File: config.mk
export PLATFORM = ihp-sg13g2
export DESIGN_NAME = sap1_controller
export DESIGN_NICKNAME = d
export VERILOG_FILES = /design/src/rtl/sap1_pkg.sv /design/src/rtl/sap1_ring_counter.sv /design/src/rtl/sap1_controller.sv
export SDC_FILE = /design/constraint.sdc
export NUM_CORES = 1
export LEC_CHECK = 0
export BUFFER_PORTS_ARGS = -buffer_cell sg13g2_buf_2
export CORE_AREA = 24 24 87 90
export DETAILED_ROUTE_END_ITERATION = 7
export DIE_AREA = 0 0 111 114
export HOLD_SLACK_MARGIN = 0.05
export PLACE_DENSITY_LB_ADDON = 0.25
export SLEW_MARGIN = 30
export SYNTH_ARGS = -nofsm -noshare
export SYNTH_HDL_FRONTEND = slang
export SYNTH_SLANG_ARGS = --single-unit
File: constraint.sdc
create_clock -name Clock -period 0.9 [get_ports Clock]
set_input_delay 0.09 -clock Clock [delete_from_list [all_inputs] [get_ports Clock]]
set_output_delay 0.09 -clock Clock [all_outputs]
set_load 0.01 [all_outputs]
File: src/rtl/sap1_pkg.sv
// sap1_pkg: shared SAP-1 opcodes, T-state encoding and control-word type
package sap1_pkg;

    localparam logic [3:0] OP_LDA  = 4'b0001;
    localparam logic [3:0] OP_ADD  = 4'b0010;
    localparam logic [3:0] OP_SUB  = 4'b0011;
    localparam logic [3:0] OP_OUT  = 4'b0100;
    localparam logic [3:0] OP_HALT = 4'b1111;

    localparam logic [5:0] T_NONE = 6'b000000;
    localparam logic [5:0] T1     = 6'b000001;
    localparam logic [5:0] T2     = 6'b000010;
    localparam logic [5:0] T3     = 6'b000100;
    localparam logic [5:0] T4     = 6'b001000;
    localparam logic [5:0] T5     = 6'b010000;
    localparam logic [5:0] T6     = 6'b100000;

    typedef enum logic {
        RUN,
        HALTED
    } run_state_e;

    typedef struct packed {
        logic pc_increment;
        logic pc_enable_output;
        logic mar_enable_input;
        logic ram_enable_output;
        logic ir_enable_input;
        logic ir_enable_output;
        logic a_enable_input;
        logic a_enable_output;
        logic b_enable_input;
        logic out_enable_input;
        logic alu_enable_output;
        logic alu_sub;
    } ctrl_t;

    // Anything that is not a defined instruction executes as a no-op
    function automatic logic is_nop(input logic [3:0] op);
        return !(op inside {OP_LDA, OP_ADD, OP_SUB, OP_OUT, OP_HALT});
    endfunction

endpackage

File: src/rtl/sap1_ring_counter.sv
// sap1_ring_counter: one-hot T1..T6 ring with restart-to-T1 and hold-at-zero
module sap1_ring_counter
    import sap1_pkg::*;
(
    input  logic       Clock,
    input  logic       Reset_n,
    input  logic       advance,
    input  logic       restart,
    input  logic       hold,
    output logic [5:0] t_state
);

    // Reset wins, then hold parks the ring at zero, then restart, then rotate
    always_ff @(posedge Clock) begin
        if (!Reset_n)
            t_state <= T1;
        else if (hold)
            t_state <= T_NONE;
        else if (restart)
            t_state <= T1;
        else if (advance)
            t_state <= {t_state[4:0], t_state[5]};
    end

endmodule

File: src/rtl/sap1_controller.sv
// sap1_controller: SAP-1 control sequencer; define SAP1_EARLY_RETIRE_EN to end short instructions early
module sap1_controller
    import sap1_pkg::*;
(
    input  logic       Clock,
    input  logic       Reset_n,
    input  logic [3:0] opcode,
    output logic       pc_increment,
    output logic       pc_enable_output,
    output logic       mar_enable_input,
    output logic       ram_enable_output,
    output logic       ir_enable_input,
    output logic       ir_enable_output,
    output logic       a_enable_input,
    output logic       a_enable_output,
    output logic       b_enable_input,
    output logic       out_enable_input,
    output logic       alu_enable_output,
    output logic       alu_sub,
    output logic [5:0] t_state,
    output logic       halted
);

    run_state_e state, state_nx;
    ctrl_t      c;
    logic       halt_now, restart;
    logic       is_alu;

    assign halted   = (state == HALTED);
    assign halt_now = (state == RUN) && (t_state == T4) && (opcode == OP_HALT);
    assign is_alu   = (opcode == OP_ADD) || (opcode == OP_SUB);

`ifdef SAP1_EARLY_RETIRE_EN
    assign restart = ((t_state == T5) && (opcode == OP_LDA)) ||
                     ((t_state == T4) && (opcode == OP_OUT)) ||
                     ((t_state == T3) && is_nop(opcode));
`else
    assign restart = (t_state == T6);
`endif

    sap1_ring_counter u_ring (
        .Clock   (Clock),
        .Reset_n (Reset_n),
        .advance (1'b1),
        .restart (restart),
        .hold    (halt_now || halted),
        .t_state (t_state)
    );

    // Run/halt state register; only reset leaves HALTED
    always_ff @(posedge Clock) begin
        if (!Reset_n)
            state <= RUN;
        else
            state <= state_nx;
    end

    // Enter HALTED on the edge that ends T4 of a HALT
    always_comb begin
        state_nx = state;
        if (halt_now)
            state_nx = HALTED;
    end

    // Control word decode from T-state and opcode; silent in reset and halt
    always_comb begin
        c = '0;
        if (Reset_n && !halted) begin
            case (t_state)
                T1: begin
                    c.pc_enable_output = 1'b1;
                    c.mar_enable_input = 1'b1;
                end
                T2: c.pc_increment = 1'b1;
                T3: begin
                    c.ram_enable_output = 1'b1;
                    c.ir_enable_input   = 1'b1;
                end
                T4: begin
                    c.ir_enable_output = (opcode == OP_LDA) || is_alu;
                    c.mar_enable_input = (opcode == OP_LDA) || is_alu;
                    c.a_enable_output  = (opcode == OP_OUT);
                    c.out_enable_input = (opcode == OP_OUT);
                end
                T5: begin
                    c.ram_enable_output = (opcode == OP_LDA) || is_alu;
                    c.a_enable_input    = (opcode == OP_LDA);
                    c.b_enable_input    = is_alu;
                    c.alu_sub           = (opcode == OP_SUB);
                end
                T6: begin
                    c.alu_enable_output = is_alu;
                    c.a_enable_input    = is_alu;
                    c.alu_sub           = (opcode == OP_SUB);
                end
                default: c = '0;
            endcase
        end
    end

    assign pc_increment      = c.pc_increment;
    assign pc_enable_output  = c.pc_enable_output;
    assign mar_enable_input  = c.mar_enable_input;
    assign ram_enable_output = c.ram_enable_output;
    assign ir_enable_input   = c.ir_enable_input;
    assign ir_enable_output  = c.ir_enable_output;
    assign a_enable_input    = c.a_enable_input;
    assign a_enable_output   = c.a_enable_output;
    assign b_enable_input    = c.b_enable_input;
    assign out_enable_input  = c.out_enable_input;
    assign alu_enable_output = c.alu_enable_output;
    assign alu_sub           = c.alu_sub;

endmodule

==> results of run 1 <==
## per-layer routing
| metal | GRT usage [%] | vias to the layer above | wire length, um |
|---|---|---|---|
| Metal4 | 0 | 0 | 27 |
| Metal3 | 4.58 | 8 | 1120 |
| Metal2 | 7.25 | 241 | 1220 |
| Metal5 | 0 | - | 0 |
| Metal1 | - | 318 | - |
## cell usage in the layout (no fill, tap or decap)
| cell type | instances |
|---|---|
| nor3_2 | 1 |
| nor2b_1 | 4 |
| or2_1 | 2 |
| dfrbpq_2 | 4 |
| nor2b_2 | 2 |
| inv_1 | 6 |
| o21ai_1 | 3 |
| buf_1 | 27 |
| nor4_2 | 2 |
| nor3_1 | 2 |
| nor2_2 | 3 |
| nand2_2 | 2 |
| nand2b_1 | 1 |
| buf_2 | 31 |
| nor2_1 | 9 |
| nand2_1 | 1 |
| a22oi_1 | 1 |
| and2_1 | 3 |
| a21oi_1 | 1 |
| dfrbpq_1 | 3 |
| nand3_1 | 3 |
| nand4_1 | 2 |
| or3_1 | 1 |
| tiehi | 7 |
| or4_1 | 1 |
## cells by family after synthesis
group	Yosys count	share of synthesized area, %
and+or+nand+nor	39	46.3
DFF	7	42.7
AOI/OAI and AO/OA	5	5.86
other	1	0.903
buffers and inverters	6	4.29
## state kept, by name (all words and copies together) (netlist names)
| name | flops |
|---|---|
| halted | 1 |
| u_ring.t_state | 6 |
## report_power, final
part           internal [mW]  switching [mW]
logic                 0.0427          0.0472
registers              0.429         0.00462
clock network         0.0691          0.0716
## timing repair
action,4_1_cts,5_1_grt
pin swaps,7,3
setup buffers,11,3
resized for setup,5,2
setup endpoints to repair,12,15
## layout make-up
class | count | area (um^2) | share of cell area, %
clock buffer | 3 | 27.2 | 2.01
clock inverter | 1 | 5.44 | 0.402
inverter | 5 | 27.2 | 2.01
multi-input combinational | 44 | 445 | 32.8
sequential | 7 | 350 | 25.8
tie | 7 | 50.8 | 3.75
timing repair buffer | 55 | 450 | 33.2
## worst min-delay path: cells and delay by family
family	cells	cell delay, ns
AO/OA/AOI/OAI	1	0.05
buffers and inverters	2	0.15
## worst paths after layout
kind                                     start                      endpoint  slack [ns]  cells after the start
setup / recovery  u_ring.t_state[2]$_SDFF_PP0_                b_enable_input       -0.14                      5
setup reg to reg  u_ring.t_state[3]$_SDFF_PP0_           halted$_SDFFE_PN0P_       -0.01                      6
hold reg to reg            halted$_SDFFE_PN0P_  u_ring.t_state[0]$_SDFF_PN1_        0.38                      2
hold / removal                         Reset_n  u_ring.t_state[0]$_SDFF_PN1_        0.17                      3
==> flow_summary_export.csv, run 1 <==
group,metric,value,unit
timing,hold_viol_final,0,
logic_synthesis,synth_cells,58,
timing,timing.hold.ws,0.171,ns
die,die_area,12700,um^2
logic_synthesis,ranking_of_synthesized_cells_by_instance_count,"nor2_1 (10), dfrbpq_1 (7), inv_1 (5)",
logic_synthesis,synth.largest_area_cell,"dfrbpq_1",
global_routing,grt_pass1_vias,642,
timing,maxSlewViolCount,0,
placed_design,dp_hpwl,2070,um
run_status,run_status,"complete, but fails checks",
worst_setup_path,worstPathMaxFanout,4,
worst_setup_path,arrival,0.95,ns
layout,post_route_cells_drive_above_1_share,36.9,%
timing,max_fanout_violation_count,0,
timing,setup_slack,-0.141,ns
layout,final.fill_count,279,
timing,finalSetupViolCount,13,
worst_setup_path,startpoint_type,"register",
die,io-pin-count,25,
worst_setup_path,criticalPathCategory,"reg2out",
die,floorplan.die.height,114,um
detailed_routing,viasPerCell,4.65,
clock_network,clkSlewWorstSetupHoldPaths,0.05,ns
clock_network,cts-htree-levels,1,
die,rows,16,
clock_network,clock_tree_from_tritoncts,"done",
logic_synthesis,synthesis.area_per_instance,13.9,um^2
logic_synthesis,post_synth_instance_area,804,um^2
layout,design.final.nets,129,
placed_design,dpl_worst_slack,-0.00388,ns
logic_synthesis,netlist-cell-type-count,23,
worst_setup_path,crit_family,"simple AND/OR/NAND/NOR gates",
layout,instances_no_fill,122,
layout,post-route-cell-area,1360,um^2
global_routing,grt.total_usage,2.87,%
die,initial_core_util,21.1,%
die,fp.dieW,111,um
clock_network,numCtsBuffers,3,
pwr,power-per-cell-area,490,nW/um^2
timing,setup_repair_after_global_routing_missed_its_margin,"true",
timing,timing.setup.tns,-1.28,ns
timing,maximum_clock_skew_at_final_layout,0.00545,ns
placed_design,gpl.final_weighted_congestion,0.545,
logic_synthesis,synthTopCellsByArea,"dfrbpq_1 (43%), nor2_1 (9.0%), nor2b_1 (4.5%), inv_1 (3.4%), and2_1 (3.4%)",
die,fp.coreArea,3800,um^2
timing,max_freq,960,MHz
min_path,hold_path_class,"in2reg",
detailed_routing,wirelength,2370,um
detailed_routing,drc_errors,0,
placed_design,post_dp_cell_area,1240,um^2
worst_setup_path,crit_path_capture_type,"primary output",
worst_setup_path,crit_path_cell_trace,"or4_1 > nor4_2 > nand2_2 > nor2_1 > buf_2",
worst_setup_path,crit_path_top_delay_cell,"or4_1",
worst_setup_path,critical-path-max-stage-delay,0.22,ns
detailed_routing,drt-initial-drc-count,40,
global_routing,grt_pass1_wl,3900,um
clock_network,cts_root_buffer,"buf_2",
global_routing,maximum_number_of_pins_on_one_net_before_global_route_repair,6,
clock_network,max-clock-path-buffers,2,
layout,syn2layout_area_growth,68.6,%
placed_design,place_inst,109,
pwr,power.total,0.665,mW
clock_network,clock-sinks,7,
logic_synthesis,postSynthRegisterBits,7,
worst_setup_path,required,0.81,ns
worst_setup_path,timing.critical_path.buf_inv,1,
timing,finalWorstPathRequiredPeriod,1.04,ns
clock_network,postCtsHoldBufs,0,
detailed_routing,dr_total_vias,567,
logic_synthesis,post-synth-top-count-cell,"nor2_1",
pwr,power_leakage,155,nW
timing,worst-slew-pin-transition,0.149,ns
die,floorplan.tapcells,0,
detailed_routing,detail-route-antenna-nets,0,
run_status,failed_checks,"negative setup slack",
clock_network,clkLatencyLatePin,0.15,ns
timing,period_share,116,%
detailed_routing,drt-pass1-iter-count,4,
layout,antennaDiodeCount,0,
logic_synthesis,ys.flop_type,"dfrbpq_1",
pwr,peak_supply_drop,2620,uV
timing,slew_headroom,94.1,%
logic_synthesis,ys_seq_area_share,42.7,%
global_routing,grt_total_ovfl,0,
job,drv_cap,0,
detailed_routing,routedWlPerCell,19.4,um
placed_design,port_buffers,24,
logic_synthesis,yosys.area.top_type_share,42.7,%
layout,final_core_util,35.6,%
global_routing,number_of_antenna_violations_at_the_first_check_in_global_routing,0,
logic_synthesis,synthesis.yosys.warnings,1,
Power figures use the tool's default switching activity.
==> inputs of run 2 (changes only) <==
Settings changed: CELL_PAD_IN_SITES_DETAIL_PLACEMENT set to 0, CELL_PAD_IN_SITES_GLOBAL_PLACEMENT set to 1.
==> run 2 against run 1 <==
The run still ends with negative setup slack unresolved. Non-clock buffer count unchanged. Clock-buffer cell count is the same. Cell area rose by 3.3%. Sequential share of layout area decreased by 0.71 points. Worst hold slack worse by 0.015 ns. Largest cell class unchanged. Largest power group unchanged.
==> flow_summary_export.csv, run 2 (synthesis gave the netlist of run 1 again) <==
group,metric,value,unit
clock_network,cts_root_buffer,"buf_2",
worst_setup_path,critical-path-max-stage-delay,0.20,ns
timing,max_freq,942,MHz
timing,finalWorstPathRequiredPeriod,1.06,ns
timing,period_share,118,%
job,drv_cap,0,
clock_network,max-clock-path-buffers,2,
detailed_routing,drt-initial-drc-count,12,
detailed_routing,viasPerCell,4.64,
worst_setup_path,arrival,0.97,ns
layout,post_route_cells_drive_above_1_share,42.6,%
timing,slew_headroom,93.5,%
worst_setup_path,crit_path_cell_trace,"buf_4 > buf_8 > nor2_2 > nand3_1 > nor3_2 > or2_1 > buf_2",
detailed_routing,drt-pass1-iter-count,3,
min_path,timing.hold.worst_path_depth,3,
clock_network,clock_tree_from_tritoncts,"done",
die,floorplan.tapcells,0,
layout,design.final.nets,129,
worst_setup_path,startpoint_type,"register",
min_path,hold_path_end,"u_ring.t_state[0]$_SDFF_PN1_",
layout,final.fill_count,264,
placed_design,dp_hpwl,2050,um
min_path,timing.hold.worst.start,"Reset_n",
timing,maxSlewViolCount,0,
worst_setup_path,criticalPathCategory,"reg2out",
global_routing,maximum_number_of_pins_on_one_net_before_global_route_repair,6,
timing,worst-slew-pin-transition,0.162,ns
pwr,power_frac_seq,64.0,%
detailed_routing,dr_total_vias,566,
global_routing,grt_pass1_wl,3600,um
worst_setup_path,timing.rr.end,"halted$_SDFFE_PN0P_",
min_path,hold_path_class,"in2reg",
pwr,power-per-cell-area,484,nW/um^2
pwr,switching_share,19.5,%
placed_design,gpl.final_weighted_congestion,0.511,
die,rows,16,
layout,largest_reg_flops,6,
worst_setup_path,regToRegSetupSlack,-0.09,ns
worst_setup_path,crit_path_capture_type,"primary output",
die,die_area,12700,um^2
clock_network,numCtsBuffers,3,
layout,final_core_util,36.8,%
worst_setup_path,number_of_cells_traversed_by_the_worst_register_to_register_path,7,
detailed_routing,drc_errors,0,
clock_network,cts-htree-levels,1,
pwr,power.share.clock,21.8,%
layout,final_common_cell,"buf_2",
clock_network,clock-sinks,7,
layout,instances_no_fill,122,
worst_setup_path,regToRegStartpoint,"u_ring.t_state[3]$_SDFF_PP0_",
run_status,run_status,"complete, but fails checks",
run_status,failed_checks,"negative setup slack",
timing,maximum_clock_skew_at_final_layout,0.00455,ns
timing,setup_slack,-0.162,ns
worst_setup_path,crit_path_top_delay_cell,"dfrbpq_2",
pwr,power_leakage,154,nW
detailed_routing,wirelength,2510,um
layout,highest_count_cells_in_the_layout_ignoring_fill_and_taps,"buf_2 (32), buf_1 (24), nor2_1 (7), tiehi (7), inv_1 (6)",
detailed_routing,detail-route-antenna-nets,0,
placed_design,place_inst,102,
pwr,power.share.combinational,14.2,%
layout,syn2layout_area_growth,74.3,%
timing,finalSetupViolCount,13,
pwr,peak_supply_drop,5420,uV
pwr,internal_power,0.546,mW
global_routing,number_of_antenna_violations_at_the_first_check_in_global_routing,0,
timing,max_fanout_violation_count,0,
detailed_routing,routedWlPerCell,20.6,um
die,fp.coreArea,3800,um^2
die,initial_core_util,21.1,%
timing,timing.hold.ws,0.156,ns
die,fp.dieW,111,um
worst_setup_path,worst_setup_path_startpoint,"u_ring.t_state[3]$_SDFF_PP0_",
timing,hold_viol_final,0,
clock_network,clkSlewWorstSetupHoldPaths,0.05,ns
clock_network,postCtsHoldBufs,0,
pwr,power.total,0.679,mW
global_routing,grt.total_usage,2.72,%
die,io-pin-count,25,
worst_setup_path,required,0.81,ns
layout,largest_register,"u_ring.t_state",
layout,antennaDiodeCount,0,
worst_setup_path,worstPathMaxFanout,3,
global_routing,grt_total_ovfl,0,
placed_design,port_buffers,24,
die,floorplan.die.height,114,um
worst_setup_path,timing.critical_path.buf_inv,3,
pwr,power_switching,0.133,mW
global_routing,grt_pass1_vias,586,
timing,setup_repair_after_global_routing_missed_its_margin,"true",
clock_network,clkLatencyLatePin,0.15,ns
worst_setup_path,crit_family,"simple AND/OR/NAND/NOR gates",
timing,timing.setup.tns,-1.60,ns
[run 2: cell types whose count changed in the layout (fill, tap and decap cells not counted), moves of 2 or more]
cell	change
buf_1	-3
nor2_1	-2
nor2_2	+2
nor3_1	-2
nor3_2	+2
[run 2: how the worst max path moves through the flow]
stage | endpoint | slack (ns) | cells past startpoint
finish | mar_enable_input | -0.16 | 7
global route | mar_enable_input | -0.23 | 7
CTS | alu_sub | -0.17 | 5
detailed placement | mar_enable_input | -0.003 | 6
global placement | mar_enable_input | -0.008 | 6
floorplan | out_enable_input | -0.02 | 4
[run 2: worst min-delay path, delay by kind of cell]
| family | cells | cell delay [ns] |
|---|---|---|
| AO/OA/AOI/OAI | 1 | 0.05 |
| buffers and inverters | 2 | 0.14 |
[run 2: metal layers]
layer | vias up | wire length, um | GRT usage, %
Metal1 | 319 | - | -
Metal2 | 245 | 1320 | 6.09
Metal3 | 2 | 1180 | 4.92
Metal4 | 0 | 6 | 0
Metal5 | - | 0 | 0
[run 2: through the flow]
stage / setup WS, ns / area [um^2]
finish: -0.162 / 1400
global route: -0.227 / 1400
CTS: -0.165 / 1280
detailed placement: -0.00307 / 1180
global placement: -0.00847 / 1180
floorplan: -0.0219 / 864
[run 2: what timing repair did]
action / in CTS / in global routing
gates resized for setup: 6 / 10
setup buffers: 6 / 10
setup endpoints to repair: 12 / 13
pin swaps: 2 / 9
[run 2: cell type report]
class	count	area (um^2)	area share, %
multi-input combinational	44	463	33.0
inverter	5	27.2	1.94
timing repair buffer	55	475	33.9
clock buffer	3	27.2	1.94
sequential	7	352	25.1
clock inverter	1	5.44	0.389
tie	7	50.8	3.63
[run 2: power by group through the flow]
stage	clock, mW	combinational [mW]	sequential [mW]
4_1_cts	0.151	0.0838	0.434
6_report	0.148	0.0964	0.434
3_3_place_gp	0	0.0778	0.439
3_5_place_dp	0	0.0773	0.439
5_1_grt	0.162	0.108	0.434
2_1_floorplan	0	0.0311	0.442
